### config.mk
export PLATFORM = asap7
export DESIGN_NAME = pipeline_ctrl_flat
export DESIGN_NICKNAME = d
export VERILOG_FILES = /design/src/rtl/pipeline_ctrl_pkg.sv /design/src/rtl/pipeline_ctrl_if.sv /design/src/rtl/pipeline_ctrl_sat_counter.sv /design/src/rtl/pipeline_ctrl.sv /design/src/flat_wrapper.sv
export SDC_FILE = /design/constraint.sdc
export NUM_CORES = 1
export LEC_CHECK = 0
export ABC_AREA = 1
export ABC_CLOCK_PERIOD_IN_PS = 320
export BUFFER_PORTS_ARGS = -buffer_cell BUFx4_ASAP7_75t_R
export CORE_ASPECT_RATIO = 1.2
export CORE_UTILIZATION = 59
export CORNER = BC
export CTS_CLUSTER_DIAMETER = 10
export DETAILED_ROUTE_END_ITERATION = 8
export PLACE_DENSITY_LB_ADDON = 0.05
export REMOVE_ABC_BUFFERS = 1
export SLEW_MARGIN = 10
export SYNTH_ARGS = -nofsm -noshare
export SYNTH_HDL_FRONTEND = slang
export SYNTH_HIERARCHICAL = 1
export SYNTH_MINIMUM_KEEP_SIZE = 0
export SYNTH_SLANG_ARGS = --single-unit
### constraint.sdc
# times in ps, capacitances in fF
create_clock -name clk -period 320 [get_ports clk]
set_input_delay 16 -clock clk [delete_from_list [all_inputs] [get_ports clk]]
set_output_delay 16 -clock clk [all_outputs]
set_load 10 [all_outputs]
### src/rtl/pipeline_ctrl_pkg.sv
// pipeline_ctrl_pkg: shared state type and reset constants for the pipeline sequencer
package pipeline_ctrl_pkg;
  typedef enum logic [1:0] {RUN, WAIT, ABORT} state_t;
  localparam int unsigned CNT_RST = 0;
  localparam logic MEMERR_RST = 1'b0;
endpackage

### src/rtl/pipeline_ctrl_if.sv
// pipeline_ctrl_if: hazard requests, memory handshake, stage strobes and counters
interface pipeline_ctrl_if #(parameter int CNT_WIDTH = 32);
  logic StallFH, StallDH, FlushDH, FlushEH, MemOpM, MemReady;
  logic MemValid, EnF, EnD, EnE, EnM, EnW, ClrD, ClrE, ClrW, MemErr;
  logic [CNT_WIDTH-1:0] StallCycles, FlushCount;
  modport master (
    output StallFH, StallDH, FlushDH, FlushEH, MemOpM, MemReady,
    input  MemValid, EnF, EnD, EnE, EnM, EnW, ClrD, ClrE, ClrW, MemErr, StallCycles, FlushCount
  );
  modport slave (
    input  StallFH, StallDH, FlushDH, FlushEH, MemOpM, MemReady,
    output MemValid, EnF, EnD, EnE, EnM, EnW, ClrD, ClrE, ClrW, MemErr, StallCycles, FlushCount
  );
endinterface

### src/rtl/pipeline_ctrl_sat_counter.sv
// sat_counter: event counter that sticks at all-ones, cleared asynchronously
module sat_counter import pipeline_ctrl_pkg::*; #(
  parameter int WIDTH = 32
) (
  input  logic             clk,
  input  logic             i_clear,
  input  logic             i_inc,
  output logic [WIDTH-1:0] o_count
);
  logic [WIDTH-1:0] r_count;
  // count events, holding once every bit is set
  always_ff @(posedge clk or posedge i_clear)
    if (i_clear) r_count <= WIDTH'(CNT_RST);
    else if (i_inc && !(&r_count)) r_count <= r_count + 1'b1;
  assign o_count = r_count;
endmodule

### src/rtl/pipeline_ctrl.sv
// pipeline_ctrl: merges hazard requests with the M-stage memory handshake into stage strobes
module pipeline_ctrl import pipeline_ctrl_pkg::*; #(
  parameter int TIMEOUT   = 16,
  parameter int CNT_WIDTH = 32
) (
  input logic            clk,
  input logic            rst,
  pipeline_ctrl_if.slave bus
);
  localparam int WW = $clog2(TIMEOUT + 1);
  state_t               r_state;
  logic [WW-1:0]        r_wcnt;
  logic                 r_err;
  logic                 w_mv, w_freeze, w_abort;
  logic [CNT_WIDTH-1:0] w_stall, w_flush;
  assign w_abort  = r_state == ABORT;
  assign w_mv     = !rst && (r_state == WAIT || (r_state == RUN && bus.MemOpM));
  assign w_freeze = w_mv && !bus.MemReady;
  // stage strobes: reset forces bubbles, a freeze masks hazards, abort flushes M out through W
  always_comb begin
    bus.MemValid = w_mv;
    bus.EnF      = !rst && (w_abort || (!w_freeze && !bus.StallFH));
    bus.EnD      = !rst && (w_abort || (!w_freeze && !bus.StallDH));
    bus.EnE      = !rst && !w_freeze;
    bus.EnM      = !rst && !w_freeze;
    bus.EnW      = !rst;
    bus.ClrD     = rst || (!w_freeze && bus.FlushDH);
    bus.ClrE     = rst || (!w_freeze && bus.FlushEH);
    bus.ClrW     = rst || w_freeze || w_abort;
  end
  // access sequencer: wait for MemReady, abort after TIMEOUT wait cycles
  always_ff @(posedge clk or posedge rst)
    if (rst) begin
      r_state <= RUN;
      r_wcnt  <= '0;
      r_err   <= MEMERR_RST;
    end else case (r_state)
      RUN:
        if (bus.MemOpM && !bus.MemReady) begin
          r_state <= WAIT;
          r_wcnt  <= WW'(1);
        end
      WAIT:
        if (bus.MemReady) r_state <= RUN;
        else if (r_wcnt == WW'(TIMEOUT)) begin
          r_state <= ABORT;
          r_err   <= 1'b1;
        end else r_wcnt <= r_wcnt + 1'b1;
      default: r_state <= RUN;
    endcase
  assign bus.MemErr = r_err;
  sat_counter #(.WIDTH(CNT_WIDTH)) u_stall (
    .clk(clk), .i_clear(rst), .i_inc(!bus.EnF && !rst), .o_count(w_stall)
  );
  sat_counter #(.WIDTH(CNT_WIDTH)) u_flush (
    .clk(clk), .i_clear(rst), .i_inc(bus.ClrD && !rst), .o_count(w_flush)
  );
  assign bus.StallCycles = w_stall;
  assign bus.FlushCount  = w_flush;
endmodule

### src/flat_wrapper.sv
// flat-port wrapper written by rule: the top's interface ports become plain ports
module pipeline_ctrl_flat import pipeline_ctrl_pkg::*;
#(
  parameter int TIMEOUT   = 16,
  parameter int CNT_WIDTH = 32
)
  (clk, rst, bus_StallFH, bus_StallDH, bus_FlushDH, bus_FlushEH, bus_MemOpM, bus_MemReady, bus_MemValid, bus_EnF, bus_EnD, bus_EnE, bus_EnM, bus_EnW, bus_ClrD, bus_ClrE, bus_ClrW, bus_MemErr, bus_StallCycles, bus_FlushCount);
  pipeline_ctrl_if #(.CNT_WIDTH(CNT_WIDTH)) bus_i ();
  input logic clk;
  input logic rst;
  input wire logic [$bits(bus_i.StallFH)-1:0] bus_StallFH;
  input wire logic [$bits(bus_i.StallDH)-1:0] bus_StallDH;
  input wire logic [$bits(bus_i.FlushDH)-1:0] bus_FlushDH;
  input wire logic [$bits(bus_i.FlushEH)-1:0] bus_FlushEH;
  input wire logic [$bits(bus_i.MemOpM)-1:0] bus_MemOpM;
  input wire logic [$bits(bus_i.MemReady)-1:0] bus_MemReady;
  output wire logic [$bits(bus_i.MemValid)-1:0] bus_MemValid;
  output wire logic [$bits(bus_i.EnF)-1:0] bus_EnF;
  output wire logic [$bits(bus_i.EnD)-1:0] bus_EnD;
  output wire logic [$bits(bus_i.EnE)-1:0] bus_EnE;
  output wire logic [$bits(bus_i.EnM)-1:0] bus_EnM;
  output wire logic [$bits(bus_i.EnW)-1:0] bus_EnW;
  output wire logic [$bits(bus_i.ClrD)-1:0] bus_ClrD;
  output wire logic [$bits(bus_i.ClrE)-1:0] bus_ClrE;
  output wire logic [$bits(bus_i.ClrW)-1:0] bus_ClrW;
  output wire logic [$bits(bus_i.MemErr)-1:0] bus_MemErr;
  output wire logic [$bits(bus_i.StallCycles)-1:0] bus_StallCycles;
  output wire logic [$bits(bus_i.FlushCount)-1:0] bus_FlushCount;
  assign bus_i.StallFH = bus_StallFH;
  assign bus_i.StallDH = bus_StallDH;
  assign bus_i.FlushDH = bus_FlushDH;
  assign bus_i.FlushEH = bus_FlushEH;
  assign bus_i.MemOpM = bus_MemOpM;
  assign bus_i.MemReady = bus_MemReady;
  assign bus_MemValid = bus_i.MemValid;
  assign bus_EnF = bus_i.EnF;
  assign bus_EnD = bus_i.EnD;
  assign bus_EnE = bus_i.EnE;
  assign bus_EnM = bus_i.EnM;
  assign bus_EnW = bus_i.EnW;
  assign bus_ClrD = bus_i.ClrD;
  assign bus_ClrE = bus_i.ClrE;
  assign bus_ClrW = bus_i.ClrW;
  assign bus_MemErr = bus_i.MemErr;
  assign bus_StallCycles = bus_i.StallCycles;
  assign bus_FlushCount = bus_i.FlushCount;
  pipeline_ctrl #(.TIMEOUT(TIMEOUT), .CNT_WIDTH(CNT_WIDTH)) u_core (.clk(clk), .rst(rst), .bus(bus_i));
endmodule
### Word-level counts from Yosys, hierarchy flattened

Cells that the tools add are included.
Widths: inputs -> output; s select.

* memories: 0
* bits in latches: 0
* bits in writable memories: 0
* memory bits (read-only): 0
* bits of input ports: 8
* register bits: 72

* shifts and indexed selects: 0
* bitwise operators: 1
* $mul: 0
* equality and inequality tests: 7
* $add $sub $neg: 3
* order comparisons: 0
* multiplexer cells: 8
* divide/modulo/power cells: 0
* reduce and logical (&&, ||, !) cells: 37

Operators with widths (count)
* $add 32x1->32 const B: 2
* $reduce_and 32->1: 2
* $logic_and 1x1->1: 15
* $mux 5: 3
* $pmux 5 s2: 1
* $logic_not 1->1: 8
* $logic_or 1x1->1: 7
* $mux 2: 3
* $ne 2x2->1 const B: 3
* $add 5x1->5 const B: 1
* $eq 5x5->1 const B: 1
* $pmux 2 s2: 1
* $reduce_and 4->1: 1
* $ne 3x3->1 const B: 1
* $reduce_and 3->1: 1
* $eq 2x1->1 const B: 1
* $eq 2x2->1 const B: 1
* $logic_not 2->1: 1
* $reduce_and 2->1: 1
* $reduce_bool 2->1: 1
* $not 1->1: 1

### Depth between registers and ports, before layout

Gate-level depths: netlist (run 1).

* word-level depth: 12
* mapped depth: 13

### Cells and area by module

Netlist (run 1), hierarchy kept.

By module, submodules not included
* sat_counter: cells each 284, area each 35.940 um2, times used 2
* pipeline_ctrl: cells each 78, area each 9.885 um2, times used 1

### Worst setup path before layout (run 1)

Ideal clock, no wire load.

* path kind: flip-flop to flip-flop
* start: register u_core.r_state[0]
* end: register u_core.u_flush.r_count[15], in the netlist u_core/u_flush/o_count[15]
* data required time: 305.2 ps
* library setup time: 14.8 ps
* path slack: 9.1 ps
* clock period less this slack: 310.9 ps
* arrival: 296.2 ps
* path buffers: 1
* cell stages (with the launch flop): 14
* cells stage by stage: DFFASRHQNx1 > INVx1 > NOR2x1 > NOR2x1 > AO21x1 > INVx1 > AND2x2 > BUFx2 > NAND3x1 > INVx1 > AND2x2 > NAND2x1 > NOR2x1 > XOR2x2

* cells in the longest elaborated chain, start to end: 10

RTL lines
* start: declaration: line pipeline_ctrl.sv:11 `state_t r_state;`
* start signal: assignment: line pipeline_ctrl.sv:34 `r_state <= RUN;`
* start signal: assignment: line pipeline_ctrl.sv:40 `r_state <= WAIT;`
* start signal: assignment: line pipeline_ctrl.sv:44 `if (bus.MemReady) r_state <= RUN;`
* $logic_not 2->1: line pipeline_ctrl.sv:17 `assign w_mv = !rst && (r_state == WAIT || (r_state == RUN && bus.MemOpM));`
* $logic_and 1x1->1: line pipeline_ctrl.sv:17
* $logic_or 1x1->1 *: line pipeline_ctrl.sv:17
* $logic_and 1x1->1 *: line pipeline_ctrl.sv:17
* $logic_and 1x1->1 *: line pipeline_ctrl.sv:18 `assign w_freeze = w_mv && !bus.MemReady;`
* $logic_not 1->1 *: line pipeline_ctrl.sv:27 `bus.ClrD = rst || (!w_freeze && bus.FlushDH);`
* $logic_and 1x1->1 *: line pipeline_ctrl.sv:27
* $logic_or 1x1->1 *: line pipeline_ctrl.sv:27
* $logic_and 1x1->1 *: line pipeline_ctrl.sv:56 `.clk(clk), .i_clear(rst), .i_inc(bus.ClrD && !rst), .o_count(w_flush)`
* $logic_and 1x1->1 *: line pipeline_ctrl_sat_counter.sv:14 `else if (i_inc && !(&r_count)) r_count <= r_count + 1'b1;`
* end signal: assignment: line pipeline_ctrl_sat_counter.sv:13 `if (i_clear) r_count <= WIDTH'(CNT_RST);`
* end signal: assignment: line pipeline_ctrl_sat_counter.sv:14
* end: declaration: line pipeline_ctrl_sat_counter.sv:10 `logic [WIDTH-1:0] r_count;`

Mark *: on every way between the ends. The rest lies on a longest branch, timed or not.
A chain may end at the register's enable or synchronous reset.

### Worst setup path in the final report (run 1)

Ends and elaborated chain as after synthesis.

==> results.py, run 1 <==
metrics = {
    "detailed_routing": {
        "wire_per_inst_um": 1.758,
        "wl_um": 1579,
        "viasPerCell": 6.039,
        "dr.pass1.iters": 3,
        "drt_iter0_drc": 63,
        "drc": 0,
        "ant_nets": 0,
        "dr_total_vias": 5423,
    },
    "synth": {
        "seq_area_frac_synth": 0.3338,
        "ys_types": 25,
        "synthXorXnorAreaFrac": 0.09415,
        "syn_avg_cell_area_um2": 0.1266,
        "synth_compound_area_frac": 0.08274,
        "synth_comb_area_leader": "simple AND/OR/NAND/NOR gates",
        "synthAdderAreaFrac": 0,
        "syn_area_um2": 81.77,
        "yosys_warnings": 35,
        "synthCells": 646,
        "synth_seq_cells": 72,
        "synth-simple-area-share": 0.4105,
    },
    "timing": {
        "finalHoldViolations": 0,
        "final.setup.tns_ps": 0,
        "finalSetupViolCount": 0,
        "fin_crit_sh": 0.9004,
        "maxSlewViolCount": 0,
        "max_freq_ghz": 3.471,
        "relSlewSlack": 0.3539,
        "worstMarginPinSlew_ps": 206.7,
        "whs_ps": 4.835,
        "final.min_clock_period_ps": 288.1,
        "fin_skew_ps": 3.309,
        "worst_slack_ps": 31.88,
        "rsz0062_at_grt": "false",
    },
    "place": {
        "place_hpwl_um": 1288,
        "dp.cells": 881,
        "dp_worst_setup_slack_ps": 37.23,
        "io_buffers": 81,
        "place_area_um2": 94.83,
        "gp_congestion": 0.5490,
    },
    "final_layout": {
        "final_cell_area_um2": 96.83,
        "antennaDiodeCount": 0,
        "final_util": 0.7136,
        "layout-drive-gt1-share": 0.2425,
        "final_cell_count_no_fill": 898,
        "syn_to_final_growth_pct": 18.42,
        "nNetsFinal": 808,
    },
    "worst_setup_path": {
        "cp.arrival_ps": 323,
        "critPathLaunchType": "register",
        "cp_cell_sequence": "INVx1, NOR2x1, NOR2x1, AO21x1, INVx1, AND2x2, NAND3x1, INVx1, AND2x2, NAND2x1, NOR2x1, XOR2x2",
        "cp_max_fo": 8,
        "critPathBufInv": 3,
        "slowest_delay_ps": 50,
        "path_delay_family": "simple AND/OR/NAND/NOR gates",
        "crit_slowest_cell": "DFFASRHQNx1",
        "cp-end-kind": "register",
        "setup.worst_path.class": "register to register",
        "required_ps": 354,
    },
    "power_and_ir_drop": {
        "ir_worst_vdd_mv": 4.954,
        "leakagePower_nw": 52.87,
        "power.density_nw_per_um2": 10330,
        "fin_total_pwr_mw": 1.001,
    },
    "global_route": {
        "grt_start_max_net_pins": 33,
        "grt_overflow": 0,
        "grt_pass1_vias": 5399,
        "grt_usage": 0.1049,
        "grt_pass1_wl_um": 2578,
    },
    "floorplanning": {
        "die_area_um2": 189.9,
        "fp-row-count": 47,
        "start_util": 0.6026,
        "core_area_um2": 135.7,
        "num_io_pins": 82,
        "die_y_um": 14.90,
        "fp.dieW_um": 12.75,
    },
    "cts": {
        "cts_made_buffers": 9,
        "clock-sinks": 72,
        "cts_max_path_buffers": 2,
        "htree_num_levels": 3,
        "postCtsSetupBuffers": 0,
        "clock-root-buffer": "BUFx4",
        "cts_tree": "built",
        "clk_latency_ps": 47,
        "path_clk_slew_ps": 17,
    },
    "status": {
        "status": "completed",
    },
    "hold_path": {
        "hold_class": "primary input to register",
    },
    "flow_run": {
        "maxCapViolations": 0,
    },
}
[layer usage]
layer	vias to the layer above	routed length, µm	global-route usage
M7	-	0	0
M6	0	0	0
M5	0	51	0.03036
M4	67	84	0.02177
M3	261	927	0.2513
M2	2937	515	0.1990
M1	2158	-	-
[synth_stat cells]
cell type | count | area [µm²]
NAND2x2 | 7 | 1.021
NAND3x1 | 21 | 3.368
BUFx6f | 4 | 0.5832
INVx1 | 108 | 4.724
OR4x1 | 1 | 0.1021
INVx3 | 1 | 0.07290
BUFx4f | 2 | 0.2333
INVx2 | 1 | 0.05832
AND3x1 | 7 | 0.6124
AND4x1 | 2 | 0.2041
XOR2x2 | 48 | 7.698
AO21x1 | 2 | 0.1750
DFFASRHQNx1 | 72 | 27.29
AOI21x1 | 19 | 2.216
AND2x2 | 20 | 1.750
NOR2x1 | 136 | 11.90
OAI21x1 | 34 | 3.966
TIEHIx1 | 3 | 0.1312
NOR3x1 | 16 | 2.566
OA21x2 | 4 | 0.4082
NOR2x2 | 10 | 1.458
BUFx2 | 4 | 0.2916
OR2x6 | 1 | 0.1750
NAND2x1 | 119 | 10.41
BUFx3 | 4 | 0.3499
[worst paths after layout]
path                              startpoint                          to  slack (ps)  cells after the start
setup / recovery           u_core/r_state[0]  u_core/u_flush/o_count[15]          32                     12
hold / removal                  bus_MemReady            u_core/r_wcnt[1]           5                      4
setup reg to reg           u_core/r_state[0]  u_core/u_flush/o_count[15]          32                     12
hold reg to reg             u_core/r_wcnt[4]            u_core/r_wcnt[4]          42                      1
max in group asynchronous                rst  u_core/u_flush/o_count[31]         240                      3
min in group asynchronous                rst            u_core/r_wcnt[2]           9                      3
[kinds of logic after synthesis]
family	count (synthesis)
other cells	3
compound gates	59
simple gates	340
flops	72
xor+xnor	48
buf+inv	124
[registers in the layout, indices dropped and copies added, names as in the netlist]
register / flops
u_core/bus.MemErr: 1
u_core/r_state: 2
u_core/u_stall/o_count: 32
u_core/u_flush/o_count: 32
u_core/r_wcnt: 5
[final cells by class]
class | count | area [µm²]
Clock buffer | 14 | 1.764
Clock inverter | 1 | 0.08748
Fill cell | 751 | 38.86
Inverter | 110 | 4.855
Multi-Input combinational cell | 447 | 48.03
Sequential cell | 72 | 27.29
Tap cell | 94 | 2.741
Tie cell | 72 | 3.149
Timing Repair Buffer | 88 | 8.908
[report_power, final]
part,internal [mW],leakage [nW],switching [mW]
registers,0.281,7.79,0.0549
logic,0.144,43.6,0.259
clock network,0.140,1.52,0.122
total,0.565,52.9,0.435
[repair_timing]
item | CTS | global route
resized for setup | 0 | 0
hold endpoints to repair | 9 | 0
hold buffers | 2 | 0
[cells in the final DEF (no fill, tap or decap), drive strengths merged]
cell | Yosys | layout
OR4 | 1 | 1
BUF | 14 | 102
AND4 | 2 | 2
NAND3 | 21 | 21
OA21 | 4 | 4
OAI21 | 34 | 34
NOR2 | 146 | 146
AND3 | 7 | 7
AND2 | 20 | 20
XOR2 | 48 | 48
DFFASRHQN | 72 | 72
INV | 110 | 111
OR2 | 1 | 1
AOI21 | 19 | 19
NOR3 | 16 | 16
TIEHI | 3 | 72
NAND2 | 126 | 126
AO21 | 2 | 2
[worst reg2reg max path, stage by stage, from the launching register on]
cell and delay (ps):
DFFASRHQNx1 50, INVx1 21, NOR2x1 17, NOR2x1 14, AO21x1 18, INVx1 14, AND2x2 28, NAND3x1 32
INVx1 9, AND2x2 17, NAND2x1 14, NOR2x1 15, XOR2x2 28
(Power assumes the default switching activity.)
==> run 2: changes to the inputs <==
- CORE_ASPECT_RATIO: 1.2 -> default
- CORE_UTILIZATION: 59 -> 43
==> results.py, run 2 (synthesized netlist as in run 1, its figures left out) <==
metrics = {
    "detailed_routing": {
        "dr_total_vias": 5419,
        "dr.pass1.iters": 4,
        "ant_nets": 0,
        "wirelength_m2_um": 735,
        "m3RoutedLength_um": 748,
        "wl_um": 1653,
        "wl_m4_um": 121,
        "wire_per_inst_um": 1.829,
        "viasPerCell": 5.994,
        "drc": 0,
        "drt_iter0_drc": 123,
    },
    "place": {
        "dp_worst_setup_slack_ps": 36.63,
        "gp_congestion": 0.5645,
        "io_buffers": 81,
        "place_hpwl_um": 1337,
    },
    "power_and_ir_drop": {
        "combPwrFrac": 0.398,
        "fin_total_pwr_mw": 1.006,
        "p_clk_frac": 0.269,
        "p_int_mw": 0.5743,
        "ir_worst_vdd_mv": 3.144,
        "seqPwrFrac": 0.333,
        "power.density_nw_per_um2": 10370,
        "leakagePower_nw": 52.88,
        "p_sw_mw": 0.4317,
        "switching_share": 0.4291,
    },
    "cts": {
        "htree_num_levels": 3,
        "cts_tree": "built",
        "clk_latency_ps": 47,
        "clock-sinks": 72,
        "cts_made_buffers": 9,
        "path_clk_slew_ps": 17,
        "cts_max_path_buffers": 2,
        "cts_resized": 0,
        "clock-root-buffer": "BUFx4",
    },
    "timing": {
        "worstMarginPinSlew_ps": 208.1,
        "final.min_clock_period_ps": 289.9,
        "relSlewSlack": 0.3498,
        "finalHoldViolations": 0,
        "rsz0062_at_grt": "false",
        "finalSetupViolCount": 0,
        "max_freq_ghz": 3.449,
        "fin_skew_ps": 3.045,
        "worst_slack_ps": 30.07,
        "maxSlewViolCount": 0,
        "fin_crit_sh": 0.9060,
        "final.setup.tns_ps": 0,
    },
    "hold_path": {
        "min_from": "bus_MemReady",
        "hold_end": "u_core/r_wcnt[1]",
        "worstHoldPathCells": 4,
        "hold_class": "primary input to register",
    },
    "final_layout": {
        "syn_to_final_growth_pct": 18.67,
        "nFillCells": 1067,
        "layout_commonest_cell": "NOR2x1",
        "final_cell_mix": "NOR2x1, NAND2x1, INVx1, BUFx4",
        "layout-drive-gt1-share": 0.2425,
        "multi_input_area_um2": 48.03,
        "seqCellArea_um2": 27.29,
        "antennaDiodeCount": 0,
        "nNetsFinal": 808,
    },
    "worst_setup_path": {
        "timing.rr.end": "u_core/u_flush/o_count[15]",
        "slowest_delay_ps": 50,
        "cp.arrival_ps": 323,
        "r2r-start": "u_core/r_state[0]",
        "reg2reg_depth": 12,
        "cp_cell_sequence": "INVx1, NOR2x1, NOR2x1, AO21x1, INVx1, AND2x2, NAND3x1, INVx1, AND2x2, NAND2x1, NOR2x1, XOR2x2",
        "critPathLaunchType": "register",
        "cp-end-kind": "register",
        "r2r_setup_slack_ps": 30,
        "setup.worst_path.class": "register to register",
        "cp_max_fo": 8,
        "required_ps": 353,
        "crit_slowest_cell": "DFFASRHQNx1",
    },
    "floorplanning": {
        "start_util": 0.4416,
        "core_area_um2": 185.2,
        "fp.dieW_um": 15.79,
        "fp-row-count": 50,
        "die_area_um2": 249.3,
        "die_y_um": 15.79,
        "num_io_pins": 82,
    },
    "global_route": {
        "grt_usage": 0.08403,
        "grt_start_max_net_pins": 33,
        "grt_pass1_vias": 5188,
        "grt_overflow": 0,
        "grt_pass1_wl_um": 2645,
    },
    "status": {
        "status": "completed",
    },
    "flow_run": {
        "maxCapViolations": 0,
    },
}
run 2: cell count changes in the layout (fill, tap and decap cells not counted):
cell	change
BUFx8	+1
INVx3	+1
BUFx3	+1
BUFx2	-1
INVx4	-1
BUFx6f	-1
run 2: final cells by class:
class,count,share of cell area
repair buffers,88,0.09121
tie cells,72,0.03246
well taps,100,0.03005
clock inverters,1,0.0007513
flip-flops and latches,72,0.2813
clock buffers,14,0.01923
multi-input cells,447,0.4950
inverters,110,0.05004
run 2: what timing repair did:
item | CTS | global route
hold buffers | 2 | 0
endpoints found under the hold margin | 9 | 0
setup buffers | 0 | 0
run 2: worst max-delay path, delay by kind of cell (launching register included):
family | cells | cell delay (ps)
buffers and inverters | 3 | 42
XOR/XNOR | 1 | 27
flip-flops | 1 | 50
AND/OR/NAND/NOR | 7 | 135
AO/OA/AOI/OAI | 1 | 18
run 2: how the worst max path moves through the flow:
stage	start	end	slack, ps
6_report	u_core/r_state[0]	u_core/u_flush/o_count[15]	30
3_5_place_dp	u_core/r_state[0]	u_core/u_flush/o_count[15]	37
4_1_cts	u_core/r_state[0]	u_core/u_flush/o_count[15]	33
5_1_grt	u_core/r_state[0]	u_core/u_flush/o_count[15]	19
2_1_floorplan	u_core/r_state[0]	u_core/u_flush/o_count[27]	-15
3_3_place_gp	u_core/r_state[0]	u_core/u_flush/o_count[15]	42
run 2: through the flow:
step / hold WS (ps) / utilization / cell area, µm² / std cells
3_3_place_gp: 41.08 / 0.5128 / 94.95 / 887
5_1_grt: 1.913 / 0.5240 / 97.03 / 904
4_1_cts: 1.712 / 0.5240 / 97.03 / 904
2_1_floorplan: 21.44 / - / 83.32 / 701
6_report: 3.650 / 0.5240 / 97.03 / 904
3_5_place_dp: 41.62 / 0.5128 / 94.95 / 887
run 2: power by group through the flow:
stage               Sequential [mW]  Clock, mW  Combinational, mW
finish                        0.335      0.271              0.401
detailed placement            0.343          0              0.401
global placement              0.342          0              0.401
global route                  0.338      0.287              0.416
CTS                           0.336      0.276              0.404
floorplan                     0.337          0              0.321
run 2: metal layers:
layer  GRT usage  part of all wire  vias up
M6             0                 0        0
M7             0                 0        -
M3        0.1551              0.45      215
M5       0.02379             0.028        0
M4       0.02465             0.073       48
M1             -                 -     2158
M2        0.2098              0.44     2998
